$ cat config.mk
export PLATFORM = asap7
export DESIGN_NAME = rojo_io_port
export DESIGN_NICKNAME = d
export VERILOG_FILES = /design/src/rtl/rojo_io_port.sv
export SDC_FILE = /design/constraint.sdc
export NUM_CORES = 1
export LEC_CHECK = 0
export ABC_AREA = 1
export BUFFER_PORTS_ARGS = -buffer_cell BUFx2_ASAP7_75t_R
export CAP_MARGIN = 20
export CORE_MARGIN = 0.5
export CORE_UTILIZATION = 54
export CORNER = WC
export CTS_CLUSTER_DIAMETER = 20
export DETAILED_ROUTE_END_ITERATION = 10
export GPL_ROUTABILITY_DRIVEN = 0
export PLACE_DENSITY = 0.76
export SLEW_MARGIN = 10
export SYNTH_ARGS = -nofsm -noshare
export SYNTH_HDL_FRONTEND = slang
export SYNTH_SLANG_ARGS = --single-unit
$ cat constraint.sdc
# times in ps, capacitances in fF
create_clock -name clk -period 440 [get_ports clk]
set_input_delay 0 -clock clk [delete_from_list [all_inputs] [get_ports clk]]
set_output_delay 0 -clock clk [all_outputs]
set_load 1 [all_outputs]
$ cat src/rtl/rojo_io_port.sv
// rojo_io_port: 4-register processor I/O window with RX FIFO, TX holding register and optional interrupt FSM.
// Define ROJO_IO_IRQ_EN to include the IRQ_EN register and interrupt FSM.
module rojo_io_port #(
  parameter int PORT_WIDTH = 8,
  parameter int PORT_DEPTH = 8,
  parameter logic [PORT_DEPTH-1:0] BASE_ADDR = '0,
  parameter int RX_DEPTH = 8
) (
  input  logic                  clk,
  input  logic                  reset,
  input  logic [PORT_DEPTH-1:0] port_id,
  input  logic                  write_strobe,
  input  logic                  read_strobe,
  input  logic [PORT_WIDTH-1:0] out_port,
  output logic [PORT_WIDTH-1:0] in_port,
  output logic                  interrupt,
  input  logic                  interrupt_ack,
  input  logic                  rx_valid,
  input  logic [PORT_WIDTH-1:0] rx_data,
  output logic                  rx_ready,
  output logic                  tx_valid,
  output logic [PORT_WIDTH-1:0] tx_data,
  input  logic                  tx_ready
);
  localparam int AW = $clog2(RX_DEPTH);
  localparam logic [AW:0] CNT_FULL = (AW+1)'(RX_DEPTH);
  typedef enum logic {TX_IDLE, TX_SEND} tx_state_t;
  logic                  sel;
  logic [1:0]            off;
  logic                  empty, full, pop_req, push, pop, stat_clr, tx_wr;
  logic [AW-1:0]         wr_ptr_q, wr_ptr_d, rd_ptr_q, rd_ptr_d;
  logic [AW:0]           cnt_q, cnt_d;
  logic                  ovf_q, ovf_d, unf_q, unf_d;
  logic [PORT_WIDTH-1:0] in_port_q, in_port_d, tx_data_q, tx_data_d;
  logic [PORT_WIDTH-1:0] rd_status, rd_head, rd_irq;
  logic [PORT_WIDTH-1:0] mem_q [RX_DEPTH];
  tx_state_t             tx_q, tx_d;

  assign sel      = port_id[PORT_DEPTH-1:2] == BASE_ADDR[PORT_DEPTH-1:2];
  assign off      = port_id[1:0];
  assign empty    = cnt_q == '0;
  assign full     = cnt_q == CNT_FULL;
  assign pop_req  = read_strobe && sel && off == 2'd1;
  assign stat_clr = read_strobe && sel && off == 2'd0;
  assign tx_wr    = write_strobe && sel && off == 2'd2;
  // A pop in the same cycle frees the slot, so a full FIFO still accepts the byte.
  assign push     = rx_valid && (!full || pop_req);
  assign pop      = pop_req && !empty;
  assign rx_ready = !full;
  assign tx_valid = tx_q == TX_SEND;
  assign tx_data  = tx_data_q;
  assign in_port  = in_port_q;

  always_comb begin
    wr_ptr_d  = push ? wr_ptr_q + 1'b1 : wr_ptr_q;
    rd_ptr_d  = pop ? rd_ptr_q + 1'b1 : rd_ptr_q;
    cnt_d     = cnt_q + {{AW{1'b0}}, push} - {{AW{1'b0}}, pop};
    ovf_d     = (ovf_q && !stat_clr) || (rx_valid && full && !pop_req);
    unf_d     = (unf_q && !stat_clr) || (pop_req && empty && !push);
    rd_status = {{(PORT_WIDTH-5){1'b0}}, unf_q, ovf_q, tx_valid, full, empty};
    rd_head   = empty ? '0 : mem_q[rd_ptr_q];
    in_port_d = !sel ? '0 :
                off == 2'd0 ? rd_status :
                off == 2'd1 ? rd_head :
                off == 2'd3 ? rd_irq : '0;
    tx_d      = tx_q == TX_IDLE ? (tx_wr ? TX_SEND : TX_IDLE) : (tx_ready ? TX_IDLE : TX_SEND);
    tx_data_d = (tx_q == TX_IDLE && tx_wr) ? out_port : tx_data_q;
  end

  always_ff @(posedge clk or posedge reset) begin
    if (reset) begin
      wr_ptr_q  <= '0;
      rd_ptr_q  <= '0;
      cnt_q     <= '0;
      ovf_q     <= 1'b0;
      unf_q     <= 1'b0;
      in_port_q <= '0;
      tx_data_q <= '0;
      tx_q      <= TX_IDLE;
    end else begin
      wr_ptr_q  <= wr_ptr_d;
      rd_ptr_q  <= rd_ptr_d;
      cnt_q     <= cnt_d;
      ovf_q     <= ovf_d;
      unf_q     <= unf_d;
      in_port_q <= in_port_d;
      tx_data_q <= tx_data_d;
      tx_q      <= tx_d;
    end
  end

  always_ff @(posedge clk) begin
    if (push) mem_q[wr_ptr_q] <= rx_data;
  end

`ifdef ROJO_IO_IRQ_EN
  typedef enum logic {IRQ_IDLE, IRQ_REQ} irq_state_t;
  irq_state_t irq_q, irq_d;
  logic       irq_en_q, irq_en_d;

  // Clearing the enable drops a pending request on the same edge that stores it.
  always_comb begin
    irq_en_d = (write_strobe && sel && off == 2'd3) ? out_port[0] : irq_en_q;
    irq_d    = irq_q == IRQ_IDLE ? ((irq_en_q && push) ? IRQ_REQ : IRQ_IDLE)
                                 : ((interrupt_ack || !irq_en_d) ? IRQ_IDLE : IRQ_REQ);
  end

  always_ff @(posedge clk or posedge reset) begin
    if (reset) begin
      irq_q    <= IRQ_IDLE;
      irq_en_q <= 1'b0;
    end else begin
      irq_q    <= irq_d;
      irq_en_q <= irq_en_d;
    end
  end

  assign interrupt = irq_q == IRQ_REQ;
  assign rd_irq    = {{(PORT_WIDTH-1){1'b0}}, irq_en_q};
`else
  logic unused_ack;
  assign unused_ack = interrupt_ack;
  assign interrupt  = 1'b0;
  assign rd_irq     = '0;
`endif
endmodule

$ cat asap7_excerpts/config.mk
# Excerpt of asap7/config.mk
# A value set with ?= is a default, which the design's own settings replace.
export DONT_USE_CELLS          = *x1p*_ASAP7* *xp*_ASAP7*
export DONT_USE_CELLS          += SDF* ICG*
export IO_PLACER_H             ?= M4
export IO_PLACER_V             ?= M5
export PLACE_DENSITY ?= 0.60
export MIN_ROUTING_LAYER       ?= M2
export MIN_CLK_ROUTING_LAYER   ?= M4
export MAX_ROUTING_LAYER       ?= M7
$ cat asap7_excerpts/tech.lef
# Excerpt of asap7/lef/asap7_tech_1x_201209.lef
LAYER M2
  TYPE ROUTING ;
  DIRECTION HORIZONTAL ;
  WIDTH 0.018 ;
  PITCH 0.045 0.036 ;
END M2
LAYER M3
  TYPE ROUTING ;
  DIRECTION VERTICAL ;
  PITCH 0.036 ;
  WIDTH 0.018 ;
END M3
LAYER M4
  TYPE ROUTING ;
  DIRECTION HORIZONTAL ;
  PITCH 0.048 ;
  WIDTH 0.024 ;
END M4
LAYER M5
  TYPE ROUTING ;
  DIRECTION VERTICAL ;
  PITCH 0.048 ;
  WIDTH 0.024 ;
END M5
LAYER M6
  TYPE ROUTING ;
  DIRECTION HORIZONTAL ;
  PITCH 0.064 ;
  WIDTH 0.032 ;
END M6
LAYER M7
  TYPE ROUTING ;
  DIRECTION VERTICAL ;
  PITCH 0.064 ;
  WIDTH 0.032 ;
  TYPE ROUTING ;
  DIRECTION VERTICAL ;
END M7
# Excerpt of asap7/lef/asap7sc7p5t_28_R_1x_220121a.lef
SITE asap7sc7p5t
  CLASS CORE ;
  SIZE 0.054 BY 0.270 ;
END asap7sc7p5t
$ cat asap7_excerpts/setRC.tcl
# Excerpt of asap7/setRC.tcl
# kohm/um and fF/um, for estimates until the routed wires are extracted.
set_layer_rc -layer M2 -resistance 4.62311E-02 -capacitance 1.84542E-01
set_layer_rc -layer M3 -resistance 3.63251E-02 -capacitance 1.53955E-01
set_layer_rc -layer M4 -resistance 2.03083E-02 -capacitance 1.89434E-01
set_layer_rc -layer M5 -resistance 1.93005E-02 -capacitance 1.71593E-01
set_layer_rc -layer M6 -resistance 1.18619E-02 -capacitance 1.76146E-01
set_layer_rc -layer M7 -resistance 1.25311E-02 -capacitance 1.47030E-01
set_wire_rc -signal -resistance 3.23151E-02 -capacitance 1.73323E-01
set_wire_rc -clock -resistance 5.13971E-02 -capacitance 1.44549E-01
$ cat asap7_excerpts/cells.lib
/* Excerpt of the cell library that the flow read, with its values unchanged. It holds, for a
   selection of cell families, the type with the most instances after synthesis of the first run. It
   also covers part of the worst setup path after layout of the first run. Delay tables are given
   for some arcs of that path, cut to the rows and columns near its slews and loads. All files have
   the units and conditions of the first. Everything else is left out. */
/* asap7/lib/NLDM/asap7sc7p5t_AO_RVT_SS_nldm_211120.lib.gz */
library (asap7sc7p5t_AO_RVT_SS_nldm_211120) {
  delay_model : table_lookup;
  capacitive_load_unit (1,ff);
  leakage_power_unit : "1pW";
  time_unit : "1ps";
  voltage_unit : "1V";
  input_threshold_pct_fall : 50;
  input_threshold_pct_rise : 50;
  nom_temperature : 100;
  nom_voltage : 0.63;
  output_threshold_pct_fall : 50;
  output_threshold_pct_rise : 50;
  slew_lower_threshold_pct_fall : 10;
  slew_lower_threshold_pct_rise : 10;
  slew_upper_threshold_pct_fall : 90;
  slew_upper_threshold_pct_rise : 90;
  operating_conditions (PVT_0P63V_100C) {
    process : 1;
    temperature : 100;
    voltage : 0.63;
  }
  lu_table_template (delay_template_7x7_x1) {
    variable_1 : input_net_transition;
    variable_2 : total_output_net_capacitance;
  }
  cell (AO21x1_ASAP7_75t_R) {
    area : 0.08748;
    pin (Y) {
      direction : output;
      function : "(A1 * A2) + (B)";
      timing () {
        related_pin : "A2";
        timing_sense : positive_unate;
        timing_type : combinational;
        cell_fall (delay_template_7x7_x1) {
          index_1 ("5, 10, 20");
          index_2 ("0.72, 1.44");
          values ( \
            "28.6796, 33.2512", \
            "29.8134, 34.3991", \
            "32.7014, 37.2763" \
          );
        }
      }
    }
    pin (A1) {
      direction : input;
      capacitance : 0.514506;
    }
    pin (A2) {
      direction : input;
      capacitance : 0.528252;
    }
    pin (B) {
      direction : input;
      capacitance : 0.529141;
    }
  }
}
/* asap7/lib/NLDM/asap7sc7p5t_INVBUF_RVT_SS_nldm_220122.lib.gz */
library (asap7sc7p5t_INVBUF_RVT_SS_nldm_211120) {
  lu_table_template (delay_template_7x7_x1) {
    variable_1 : input_net_transition;
    variable_2 : total_output_net_capacitance;
  }
  cell (BUFx2_ASAP7_75t_R) {
    area : 0.0729;
    pin (Y) {
      direction : output;
      function : "A";
      timing () {
        related_pin : "A";
        timing_sense : positive_unate;
        timing_type : combinational;
        cell_rise (delay_template_7x7_x1) {
          index_1 ("20, 40, 80");
          index_2 ("1.44, 2.88, 5.76");
          values ( \
            "29.897, 35.1704, 44.8399", \
            "36.702, 41.9959, 51.6744", \
            "46.8935, 52.3365, 62.1418" \
          );
        }
      }
    }
    pin (A) {
      direction : input;
      capacitance : 0.5065;
    }
  }
  cell (INVx1_ASAP7_75t_R) {
    area : 0.04374;
    leakage_power () {
      value : 707.158;
    }
    pin (Y) {
      direction : output;
      function : "!A";
    }
    pin (A) {
      direction : input;
      capacitance : 0.578766;
    }
  }
}
/* asap7/lib/NLDM/asap7sc7p5t_OA_RVT_SS_nldm_211120.lib.gz */
library (asap7sc7p5t_OA_RVT_SS_nldm_211120) {
  cell (OAI21x1_ASAP7_75t_R) {
    area : 0.11664;
    leakage_power () {
      value : 1909.21;
    }
    pin (Y) {
      direction : output;
      function : "(!A1 * !A2) + (!B)";
    }
    pin (A1) {
      direction : input;
      capacitance : 1.02824;
    }
    pin (A2) {
      direction : input;
      capacitance : 0.874367;
    }
    pin (B) {
      direction : input;
      capacitance : 1.16756;
    }
  }
}
/* asap7/lib/NLDM/asap7sc7p5t_SEQ_RVT_SS_nldm_220123.lib */
library (asap7sc7p5t_SEQ_RVT_SS_nldm_220123) {
  lu_table_template (delay_template_7x7) {
    variable_1 : input_net_transition;
    variable_2 : total_output_net_capacitance;
  }
  cell (DFFASRHQNx1_ASAP7_75t_R) {
    area : 0.37908;
    pin (QN) {
      direction : output;
      function : "IQN";
      timing () {
        related_pin : "CLK";
        timing_sense : non_unate;
        timing_type : rising_edge;
        cell_fall (delay_template_7x7) {
          index_1 ("40, 80");
          index_2 ("2.88, 5.76, 11.52");
          values ( \
            "116.347, 136.878, 169.595", \
            "127.4, 147.952, 180.674" \
          );
        }
      }
    }
    pin (CLK) {
      direction : input;
      capacitance : 0.433982;
    }
    pin (D) {
      direction : input;
      capacitance : 0.527811;
    }
    pin (RESETN) {
      direction : input;
      capacitance : 0.704025;
    }
    pin (SETN) {
      direction : input;
      capacitance : 1.02641;
    }
    ff (IQN,IQNN) {
      clear : "!SETN";
      clocked_on : "CLK";
      next_state : "!D";
      preset : "!RESETN";
    }
  }
  cell (DFFHQNx1_ASAP7_75t_R) {
    area : 0.2916;
    leakage_power () {
      value : 3148.24;
    }
    pin (QN) {
      direction : output;
      function : "IQN";
    }
    pin (CLK) {
      direction : input;
      capacitance : 0.446638;
    }
    pin (D) {
      direction : input;
      capacitance : 0.524726;
    }
    ff (IQN,IQNN) {
      clocked_on : "CLK";
      next_state : "!D";
    }
  }
}
/* asap7/lib/NLDM/asap7sc7p5t_SIMPLE_RVT_SS_nldm_211120.lib.gz */
library (asap7sc7p5t_SIMPLE_RVT_SS_nldm_211120) {
  lu_table_template (delay_template_7x7_x1) {
    variable_1 : input_net_transition;
    variable_2 : total_output_net_capacitance;
  }
  cell (NAND2x1_ASAP7_75t_R) {
    area : 0.08748;
    leakage_power () {
      value : 1019.9;
    }
    pin (Y) {
      direction : output;
      function : "(!A) + (!B)";
      timing () {
        related_pin : "A";
        timing_sense : negative_unate;
        timing_type : combinational;
        cell_rise (delay_template_7x7_x1) {
          index_1 ("5, 10, 20");
          index_2 ("0.72, 1.44");
          values ( \
            "15.0962, 19.883", \
            "16.7544, 21.5823", \
            "20.3222, 25.1208" \
          );
        }
      }
    }
    pin (A) {
      direction : input;
      capacitance : 0.924899;
    }
    pin (B) {
      direction : input;
      capacitance : 0.924444;
    }
  }
  cell (OR3x1_ASAP7_75t_R) {
    area : 0.08748;
    pin (Y) {
      direction : output;
      function : "(A) + (B) + (C)";
      timing () {
        related_pin : "B";
        timing_sense : positive_unate;
        timing_type : combinational;
        cell_fall (delay_template_7x7_x1) {
          index_1 ("10, 20, 40");
          index_2 ("0.72, 1.44, 2.88");
          values ( \
            "43.5176, 49.032, 58.0555", \
            "45.6194, 51.1394, 60.1678", \
            "49.9718, 55.5064, 64.4964" \
          );
        }
      }
    }
    pin (A) {
      direction : input;
      capacitance : 0.549179;
    }
    pin (B) {
      direction : input;
      capacitance : 0.510903;
    }
    pin (C) {
      direction : input;
      capacitance : 0.511424;
    }
  }
}
-- Use of the excerpt's cells after synthesis of the first run
- instances and area (library cell ; count ; area (µm²)):
    OAI21x1 ; 76 ; 8.865
    DFFHQNx1 ; 64 ; 18.662
    INVx1 ; 64 ; 2.799
    NAND2x1 ; 59 ; 5.161
    AO21x1 ; 57 ; 4.986
    DFFASRHQNx1 ; 29 ; 10.993
    BUFx2 ; 18 ; 1.312
    OR3x1 ; 12 ; 1.050
    types not in the excerpt (23) ; 118 ; 15.280
    total ; 497 ; 69.109

-- Worst setup path after layout of the first run, arc by arc
With extracted wires. A load is pins plus wire; the timer also models wire resistance, so a delay can differ from the table's value at that load.
- kind: flip-flop to flip-flop
- clock arrival at the launching flip-flop: 93.9 ps
- arc by arc (library cell ; arc ; edges ; wire delay to the input (ps) ; input slew (ps) ; load capacitance (fF) ; arc delay (ps) ; arrival at the output (ps)):
    DFFASRHQNx1 ; CLK->QN ; rise->fall ; 0.0 ; 42.4 ; 4.38 ; 127.4 ; 221.4
    BUFx10 ; A->Y ; fall->fall ; 0.5 ; 77.6 ; 5.20 ; 56.6 ; 278.5
    AO21x1 ; A2->Y ; fall->fall ; 0.8 ; 19.2 ; 0.58 ; 31.5 ; 310.8
    AO21x1 ; B->Y ; fall->fall ; 0.0 ; 14.6 ; 0.95 ; 35.1 ; 346.0
    NAND2x1 ; A->Y ; fall->rise ; 0.0 ; 18.4 ; 1.28 ; 23.5 ; 369.5
    NOR2x1 ; B->Y ; rise->fall ; 0.1 ; 29.0 ; 0.54 ; 16.7 ; 386.3
    OR3x1 ; B->Y ; fall->fall ; 0.0 ; 22.8 ; 1.78 ; 53.7 ; 440.0
    AOI21x1 ; A2->Y ; fall->rise ; 0.4 ; 30.1 ; 0.60 ; 20.0 ; 460.4
    BUFx2 ; A->Y ; rise->rise ; 0.0 ; 36.3 ; 0.78 ; 33.0 ; 493.4
- arrival time: 493.5 ps
- data required time: 506.6 ps
- slack: 13.1 ps

==> flow_summary.ini, run 1 <==
[detailed_routing]
routed_via_density = 6.299
drt-m2-wl_um = 479
wl_m3_um = 638
wl_m4_um = 97
drtPass1Iterations = 2
highest_layer = M5
wl_per_cell_um = 1.679
num_vias = 4649
routed_wl_um = 1239
drt_iter0_markers = 156
postRouteAntennaNets = 0
drc_errors = 0

[global_route]
grt_max_degree = 30
grt_pass1_wl_um = 2032
grt_pass1_vias = 4442
grt_usage = 0.1042
grt.overflow.total = 0

[worst_setup_path]
cp-start-kind = flop
worstPathRequired_ps = 507
cp.arrival_ps = 493
critical_path_class = reg -> reg
cp-end-kind = flop
r2r-start = rd_ptr_q[0]
reg2reg_depth = 8
r2r_setup_slack_ps = 13
timing.rr.end = in_port[4]
crit_start = rd_ptr_q[0]
cp_max_fo = 7

[layout]
final_core_util = 0.6611
syn_to_final_growth_pct = 18.95
diodes = 0
drive_gt1_frac = 0.3521
finalInstanceArea_um2 = 82.20
stdcell_count = 738
finalNetCount = 683

[sta]
setup_violations = 0
setup_ws_ps = 13.13
finalCriticalPeriod_ps = 426.9
clock_skew_ps = 7.023
whs_ps = 9.072
relSlewSlack = 0.3870
tightest_slew_ps = 196.2
finalCritPeriodShare = 0.9702
slew_violations = 0
hold_viol = 0
max_freq_ghz = 2.343

[place]
dpl.hpwl_um = 859.5
dp_cells = 651
pre_cts_slack_ps = 8.202
placed_area_um2 = 75.03
port_buffers = 47

[cts]
cts_sinks = 93
path_clk_slew_ps = 42
cts_tree = built
insertion_delay_ps = 95
numCtsBuffers = 9
cts-root-buf = BUFx4
htree_levels = 3
cts.path.max_buffers = 2

[synth]
yosys.area.top_type = DFFHQNx1
ys_types = 31
async_flop_share = 0.3118
synth_area_leaders = DFFHQNx1 (27%), DFFASRHQNx1 (16%), OAI21x1 (13%)
synth.yosys.seq_area_share = 0.4291
ys.flop_type = DFFHQNx1
synth_top_area_frac = 0.2700
syn_area_um2 = 69.11
ys_ff_latch = 93
netlist_instances = 497
avgSynthCellArea_um2 = 0.1391
yosys_warnings = 1

[floorplan]
coreArea_um2 = 124.3
num_rows = 41
die_h_um = 12.31
die_area_um2 = 151.6
start_util = 0.5558
io_pins = 50
die_x_um = 12.31

[hold_path]
min_to = rd_ptr_q[0]
min_from = read_strobe
min_path_type = in -> reg
holdPathStages = 5

[power_and_ir_drop]
p_per_area_nw_per_um2 = 9719
cellLeakagePower_nw = 930.2
vdd_drop_max_v = 0.004874

[status]
status = finished clean

[flow_run]
drv_cap = 0
cells in the final DEF (no fill, tap or decap), drive strengths merged:
master     instances
AND2               3
AND3              12
AND5               1
AO21              57
AO32               1
AOI21             10
BUF              157
DFFASRHQN         29
DFFHQN            64
FA                 1
INV               70
NAND2             78
NAND3              1
NOR2              24
NOR3               1
OA21              16
OA211              2
OAI21             76
OR2                1
OR3               12
TIEHI             29
TIELO              1
XNOR2              2
XOR2               8
state kept, by name, summed over array words and instances, names as in the netlist:
name      count
mem_q        64
in_port       8
tx_data       8
cnt_q         4
rd_ptr_q      3
wr_ptr_q      3
ovf_q         1
tx_valid      1
unf_q         1
area by class of cell:
type,count,area (µm²)
fillers,635,42.14
multi-input cells,306,32.78
flip-flops and latches,93,29.66
repair buffers,146,11.40
inverters,65,2.931
well taps,82,2.391
clock buffers,11,1.327
tie cells,30,1.312
clock inverters,5,0.4082
stage by stage:
step | total power [mW] | TNS (ps)
finish | 0.7989 | 0
global route | 0.8283 | -0.7391
CTS | 0.7947 | 0
detailed placement | 0.6781 | 0
global placement | 0.6699 | 0
floorplan | 0.6471 | -6.932
worst max path at each step:
stage | cells after the start | endpoint
after floorplan | 9 | cnt_q[2]
after global placement | 7 | cnt_q[2]
after detailed placement | 7 | cnt_q[2]
after CTS | 8 | mem_q[2][5]
after global routing | 8 | in_port[4]
final | 8 | in_port[4]
timing repair:
item / 4_1_cts / 5_1_grt
resized for setup: 0 / 8
setup buffers: 0 / 8
setup endpoints to repair: 0 / 36
hold buffers: 62 / 0
endpoints found under the hold margin: 111 / 0
power breakdown:
group	switching [mW]	leakage, nW	internal, mW
Sequential	0.0599	265	0.332
Clock	0.0660	29.7	0.0482
Combinational	0.147	635	0.146
critical path: stages, from the launching register on:
cell         delay, ps
DFFASRHQNx1        127
BUFx10              57
AO21x1              32
AO21x1              35
NAND2x1             23
NOR2x1              17
OR3x1               54
AOI21x1             20
BUFx2               33
synth_stat cells (2+ instances only):
| master | n |
|---|---|
| XNOR2x2 | 2 |
| OA211x2 | 2 |
| NOR2x2 | 10 |
| NAND2x2 | 19 |
| AND2x2 | 3 |
| BUFx12f | 7 |
| DFFASRHQNx1 | 29 |
| OA21x2 | 16 |
| NOR2x1 | 14 |
| OAI21x1 | 76 |
| BUFx3 | 3 |
| AND3x1 | 11 |
| AOI21x1 | 10 |
| OR3x1 | 12 |
| AO21x1 | 57 |
| INVx1 | 64 |
| BUFx6f | 3 |
| DFFHQNx1 | 64 |
| XOR2x2 | 8 |
| NAND2x1 | 59 |
| BUFx2 | 18 |
metal layers:
metal	up-vias	GRT usage
M7	-	0
M6	0	0
M5	0	0.02346
M4	29	0.02172
M3	223	0.2208
M2	2531	0.2425
M1	1866	-
logic make-up after synthesis:
logic type / Yosys count / share of synthesized area
buffers and inverters: 96 / 0.09726
AO/OA/AOI/OAI: 162 / 0.2460
XOR/XNOR: 10 / 0.02321
AND/OR/NAND/NOR: 133 / 0.2002
adder cells (fa/ha/maj): 1 / 0.002954
flip-flops: 93 / 0.4291
other: 2 / 0.001266
(Power assumes the default switching activity.)
==> run 2: changes to the inputs <==
CORE_MARGIN = 2.5   (was 0.5)
GPL_TIMING_DRIVEN = 0   (was unset)
==> run 2 against run 1 <==
- critical path depth is 3 higher
- final cell count is 2.2% higher
- die area is 76% higher
- non-clock buffer count is 16 higher
- sequential power is 1% lower
- largest power group unchanged
==> flow_summary.ini, run 2 (synthesized netlist as in run 1, its figures left out) <==
[status]
status = finished clean

[layout]
top_register = mem_q
final_core_util = 0.6914
drive_gt1_frac = 0.3720
final_common_cell = BUFx2
finalNetCount = 699
finalInstanceArea_um2 = 85.96
syn_to_final_growth_pct = 24.39
largest_register_ffs = 64
mostFrequentLayoutCells = BUFx2 (125), OAI21x1 (76), DFFHQNx1 (64)
final.fill_count = 628
diodes = 0

[sta]
setup_violations = 0
tightest_slew_ps = 131.0
relSlewSlack = 0.5907
clock_skew_ps = 6.676
finalCriticalPeriod_ps = 433.9
rsz0062_at_grt = yes
hold_viol = 0
slew_violations = 0
whs_ps = 4.902
finalCritPeriodShare = 0.9861
max_freq_ghz = 2.305
setup_tns_ps = 0

[worst_setup_path]
critical_path_class = reg -> reg
cp_slowest_cell = DFFASRHQNx1
cp_max_fo = 5
crit_chain = BUFx3 > INVx2 > AND3x4 > AOI21x1 > BUFx6f > NAND2x2 > NOR2x2 > BUFx6f > BUFx3 > NAND2x1 > OAI21x1
cp-start-kind = flop
critPathMaxStageDelay_ps = 100
worstPathRequired_ps = 530
cp-end-kind = flop
cp.arrival_ps = 524

[detailed_routing]
wl_per_cell_um = 1.893
routed_wl_um = 1427
routed_via_density = 6.374
postRouteAntennaNets = 0
drc_errors = 0
drt_iter0_markers = 100
num_vias = 4806
drtPass1Iterations = 2

[power_and_ir_drop]
p_per_area_nw_per_um2 = 9876
vdd_drop_max_v = 0.005436
power_uw = 849.0
cellLeakagePower_nw = 1071

[global_route]
grt_usage = 0.06605
grt.overflow.total = 0
grt_pass1_vias = 4568
grt_max_degree = 17
grt_pass1_wl_um = 2265

[cts]
insertion_delay_ps = 95
cts_sinks = 93
path_clk_slew_ps = 41
cts_tree = built
cts-root-buf = BUFx4
numCtsBuffers = 9
cts.path.max_buffers = 2
htree_levels = 3

[flow_run]
drv_cap = 0

[floorplan]
die_x_um = 16.31
io_pins = 50
num_rows = 41
start_util = 0.5558
coreArea_um2 = 124.3
die_h_um = 16.31
die_area_um2 = 266.1

[place]
port_buffers = 39
dpl.hpwl_um = 1030
placed_area_um2 = 75.92

[hold_path]
min_path_type = in -> reg
==> run 2: cell types whose count changed in the layout (fill, tap and decap cells not counted), moves of 2 or more <==
cell and delta:
BUFx12f +7, BUFx2 -4, BUFx3 +5, BUFx6f +11
INVx1 -2, INVx2 +3, INVx3 -4, NAND2x1 -2
NAND2x2 +2
==> run 2: layout make-up <==
| class | instances | area, µm² | share of cell area |
|---|---|---|---|
| buffer | 31 | 3.864 | 0.04495 |
| clock buffer | 15 | 2.070 | 0.02408 |
| clock inverter | 1 | 0.07290 | 0.0008480 |
| inverter | 65 | 2.945 | 0.03426 |
| multi-input combinational | 306 | 32.88 | 0.3825 |
| sequential | 93 | 29.66 | 0.3450 |
| tap | 82 | 2.391 | 0.02782 |
| tie | 30 | 1.312 | 0.01526 |
| timing repair buffer | 131 | 10.77 | 0.1253 |
==> run 2: repair_timing <==
action | CTS | global route
gates resized for setup | 1 | 7
pin swaps | 5 | 5
setup buffers | 25 | 7
endpoints found under the setup margin | 71 | 32
cloned | 0 | 1
hold buffers | 58 | 0
hold endpoints to repair | 112 | 0
==> run 2: worst max-delay path: cells and delay by family (launching register included) <==
family,cells,cell delay (ps)
AO/OA/AOI/OAI,2,37
buffers and inverters,5,148
flip-flops,1,100
AND/OR/NAND/NOR,4,139
==> run 2: final timing paths <==
kind / start / to / slack, ps / cells after the start
setup / recovery: cnt_q[3] / mem_q[2][4] / 6 / 11
hold / removal: tx_ready / tx_valid / 5 / 6
setup reg to reg: cnt_q[3] / mem_q[2][4] / 6 / 11
hold reg to reg: mem_q[5][6] / mem_q[5][6] / 75 / 1
max in group asynchronous: reset / in_port[1] / 372 / 6
min in group asynchronous: reset / wr_ptr_q[0] / 12 / 6
==> run 2: routing by layer <==
| metal | vias up | routed length (µm) | global-route usage |
|---|---|---|---|
| M5 | 0 | 36 | 0.01865 |
| M4 | 30 | 117 | 0.01816 |
| M3 | 221 | 731 | 0.1408 |
| M6 | 0 | 0 | 0 |
| M2 | 2657 | 541 | 0.1415 |
| M7 | - | 0 | 0 |
| M1 | 1898 | - | - |
==> run 2: power breakdown <==
group	internal (mW)	switching, mW	total [mW]
clock network	0.0703	0.0640	0.134
registers	0.332	0.0557	0.388
logic	0.168	0.159	0.327
==> run 2: per-stage QoR <==
stage / std cells / setup WS (ps)
2_1_floorplan: 525 / -4.296
3_3_place_gp: 646 / -41.12
3_5_place_dp: 647 / -46.35
4_1_cts: 746 / 2.331
5_1_grt: 754 / -3.429
6_report: 754 / 6.110
==> run 3: changes to the inputs <==
CORE_MARGIN = 1   (was 2.5)
==> run 3 against run 2 <==
- clock-buffer cell count is 1 lower
- via count fell by 1.2%
- utilization is 0.68 points lower
- fmax up 1.4%
- final cell count grew 0.80%
- sequential cell count is the same
- sequential power is essentially flat
- first-iteration DRC count is 54% lower
- die area shrank 33%
- wire length decreased by 8.1%
- critical path type unchanged
- critical endpoint is now mem_q[7][5]
- largest cell class unchanged
- largest power group unchanged
- highest routed layer unchanged
==> flow_summary.ini, run 3 (synthesized netlist as in run 1, its figures left out) <==
[power_and_ir_drop]
vdd_drop_max_v = 0.007240
p_seq_frac = 0.465
cellLeakagePower_nw = 1045
switching_share = 0.3291
p_per_area_nw_per_um2 = 9757
p_comb_frac = 0.382
clockPowerShare = 0.153
switchingPower_uw = 274.6
intPower_uw = 558.8

[place]
dpl.hpwl_um = 959.5
dp_cells = 647
pre_cts_slack_ps = -42.57
placed_area_um2 = 75.95
port_buffers = 39

[global_route]
grt.overflow.total = 0
grt_max_degree = 18
grt_usage = 0.09360
grt_pass1_wl_um = 2148
grt_pass1_vias = 4564

[floorplan]
io_pins = 50
start_util = 0.5532
die_h_um = 13.31
coreArea_um2 = 124.9
die_area_um2 = 177.2
die_x_um = 13.31
num_rows = 41

[worst_setup_path]
critical_path_class = reg -> reg
cp.buffers_inverters = 3
cp-end-kind = flop
timing.critical_path.mode_cell = NAND2x2
path_delay_family = simple AND/OR/NAND/NOR gates
cp_slowest_cell = DFFASRHQNx1
cp.depth = 9
critPathMaxStageDelay_ps = 107
worstPathRequired_ps = 511
cp-start-kind = flop
crit_chain = BUFx3 > AND3x4 > AOI21x1 > BUFx6f > NAND2x2 > NOR2x2 > BUFx12f > NAND2x2 > OAI21x1
cp_max_fo = 10
reg2reg_depth = 9
cp.arrival_ps = 499

[sta]
tightest_slew_ps = 137.7
setup_violations = 0
rsz0062_at_grt = no
max_freq_ghz = 2.337
hold_viol = 0
setup_tns_ps = 0
setup_ws_ps = 12.13
relSlewSlack = 0.5696
finalCriticalPeriod_ps = 427.9
clock_skew_ps = 7.257
slew_violations = 0
finalCritPeriodShare = 0.9724

[layout]
largest_register_ffs = 64
drive_gt1_frac = 0.3717
finalNetCount = 705
final_core_util = 0.6846
syn_to_final_growth_pct = 23.76
diodes = 0
stdcell_count = 760
finalInstanceArea_um2 = 85.53
top_register = mem_q
final_common_cell = BUFx2
mostFrequentLayoutCells = BUFx2 (143), OAI21x1 (76), DFFHQNx1 (64)

[cts]
numCtsBuffers = 9
cts-root-buf = BUFx4
htree_levels = 3
cts.path.max_buffers = 2
path_clk_slew_ps = 40
cts_tree = built
cts_sinks = 93
insertion_delay_ps = 94

[detailed_routing]
routed_via_density = 6.246
num_vias = 4747
routed_wl_um = 1312
drc_errors = 0
drtPass1Iterations = 4
drt_iter0_markers = 46
wl_per_cell_um = 1.726
postRouteAntennaNets = 0

[status]
status = finished clean

[hold_path]
min_path_type = in -> reg
holdPathStages = 5

[flow_run]
drv_cap = 0
run 3: through the flow:
step / power (mW) / hold WS [ps]
3_3_place_gp: 0.6762 / 36.47
3_5_place_dp: 0.6844 / 25.30
6_report: 0.8345 / 4.315
2_1_floorplan: 0.6471 / 10.60
4_1_cts: 0.8239 / 2.773
5_1_grt: 0.8633 / 2.622
run 3: worst reg2reg max path: cells and delay by family (launching register included):
kind            cells  stage delay, ps
simple gates        4             142
buf+inv             3             120
flops               1             107
compound gates      2              36
run 3: metal layers:
metal | vias to the layer above | global-route usage | wire (µm)
M1 | 1910 | - | -
M2 | 2573 | 0.2048 | 495
M3 | 244 | 0.2071 | 697
M4 | 20 | 0.02171 | 96
M5 | 0 | 0.02041 | 22
M6 | 0 | 0 | 0
M7 | - | 0 | 0
run 3: power by group through the flow:
stage / logic, mW / registers, mW / clock network (mW)
final: 0.319 / 0.388 / 0.128
after detailed placement: 0.285 / 0.400 / 0
after floorplan: 0.255 / 0.392 / 0
after CTS: 0.307 / 0.389 / 0.128
after global routing: 0.336 / 0.394 / 0.134
after global placement: 0.278 / 0.398 / 0
run 3: repair_timing:
item                                    CTS  global route
endpoints found under the setup margin   71            28
setup buffers                            14            25
hold buffers                             58             0
pin swaps                                 2             4
hold endpoints to repair                112             0
resized for setup                         1             3
run 3: worst paths after layout:
| kind | start | to | slack [ps] |
|---|---|---|---|
| max in group asynchronous | reset | tx_data[4] | 385 |
| min in group asynchronous | reset | wr_ptr_q[1] | 14 |
| worst max register to register | cnt_q[2] | mem_q[7][5] | 12 |
| worst min-delay path | read_strobe | rd_ptr_q[0] | 4 |
| worst max-delay path | cnt_q[2] | mem_q[7][5] | 12 |
| worst min register to register | mem_q[0][5] | mem_q[0][5] | 75 |
run 3: final cells by class:
cell class | count | area [µm²]
clock inverter | 2 | 0.1458
timing repair buffer | 137 | 10.59
sequential | 93 | 29.66
clock buffer | 14 | 1.866
tie | 30 | 1.312
tap | 82 | 2.391
multi-input combinational | 306 | 32.76
inverter | 65 | 2.931
fill | 613 | 39.41
buffer | 31 | 3.878
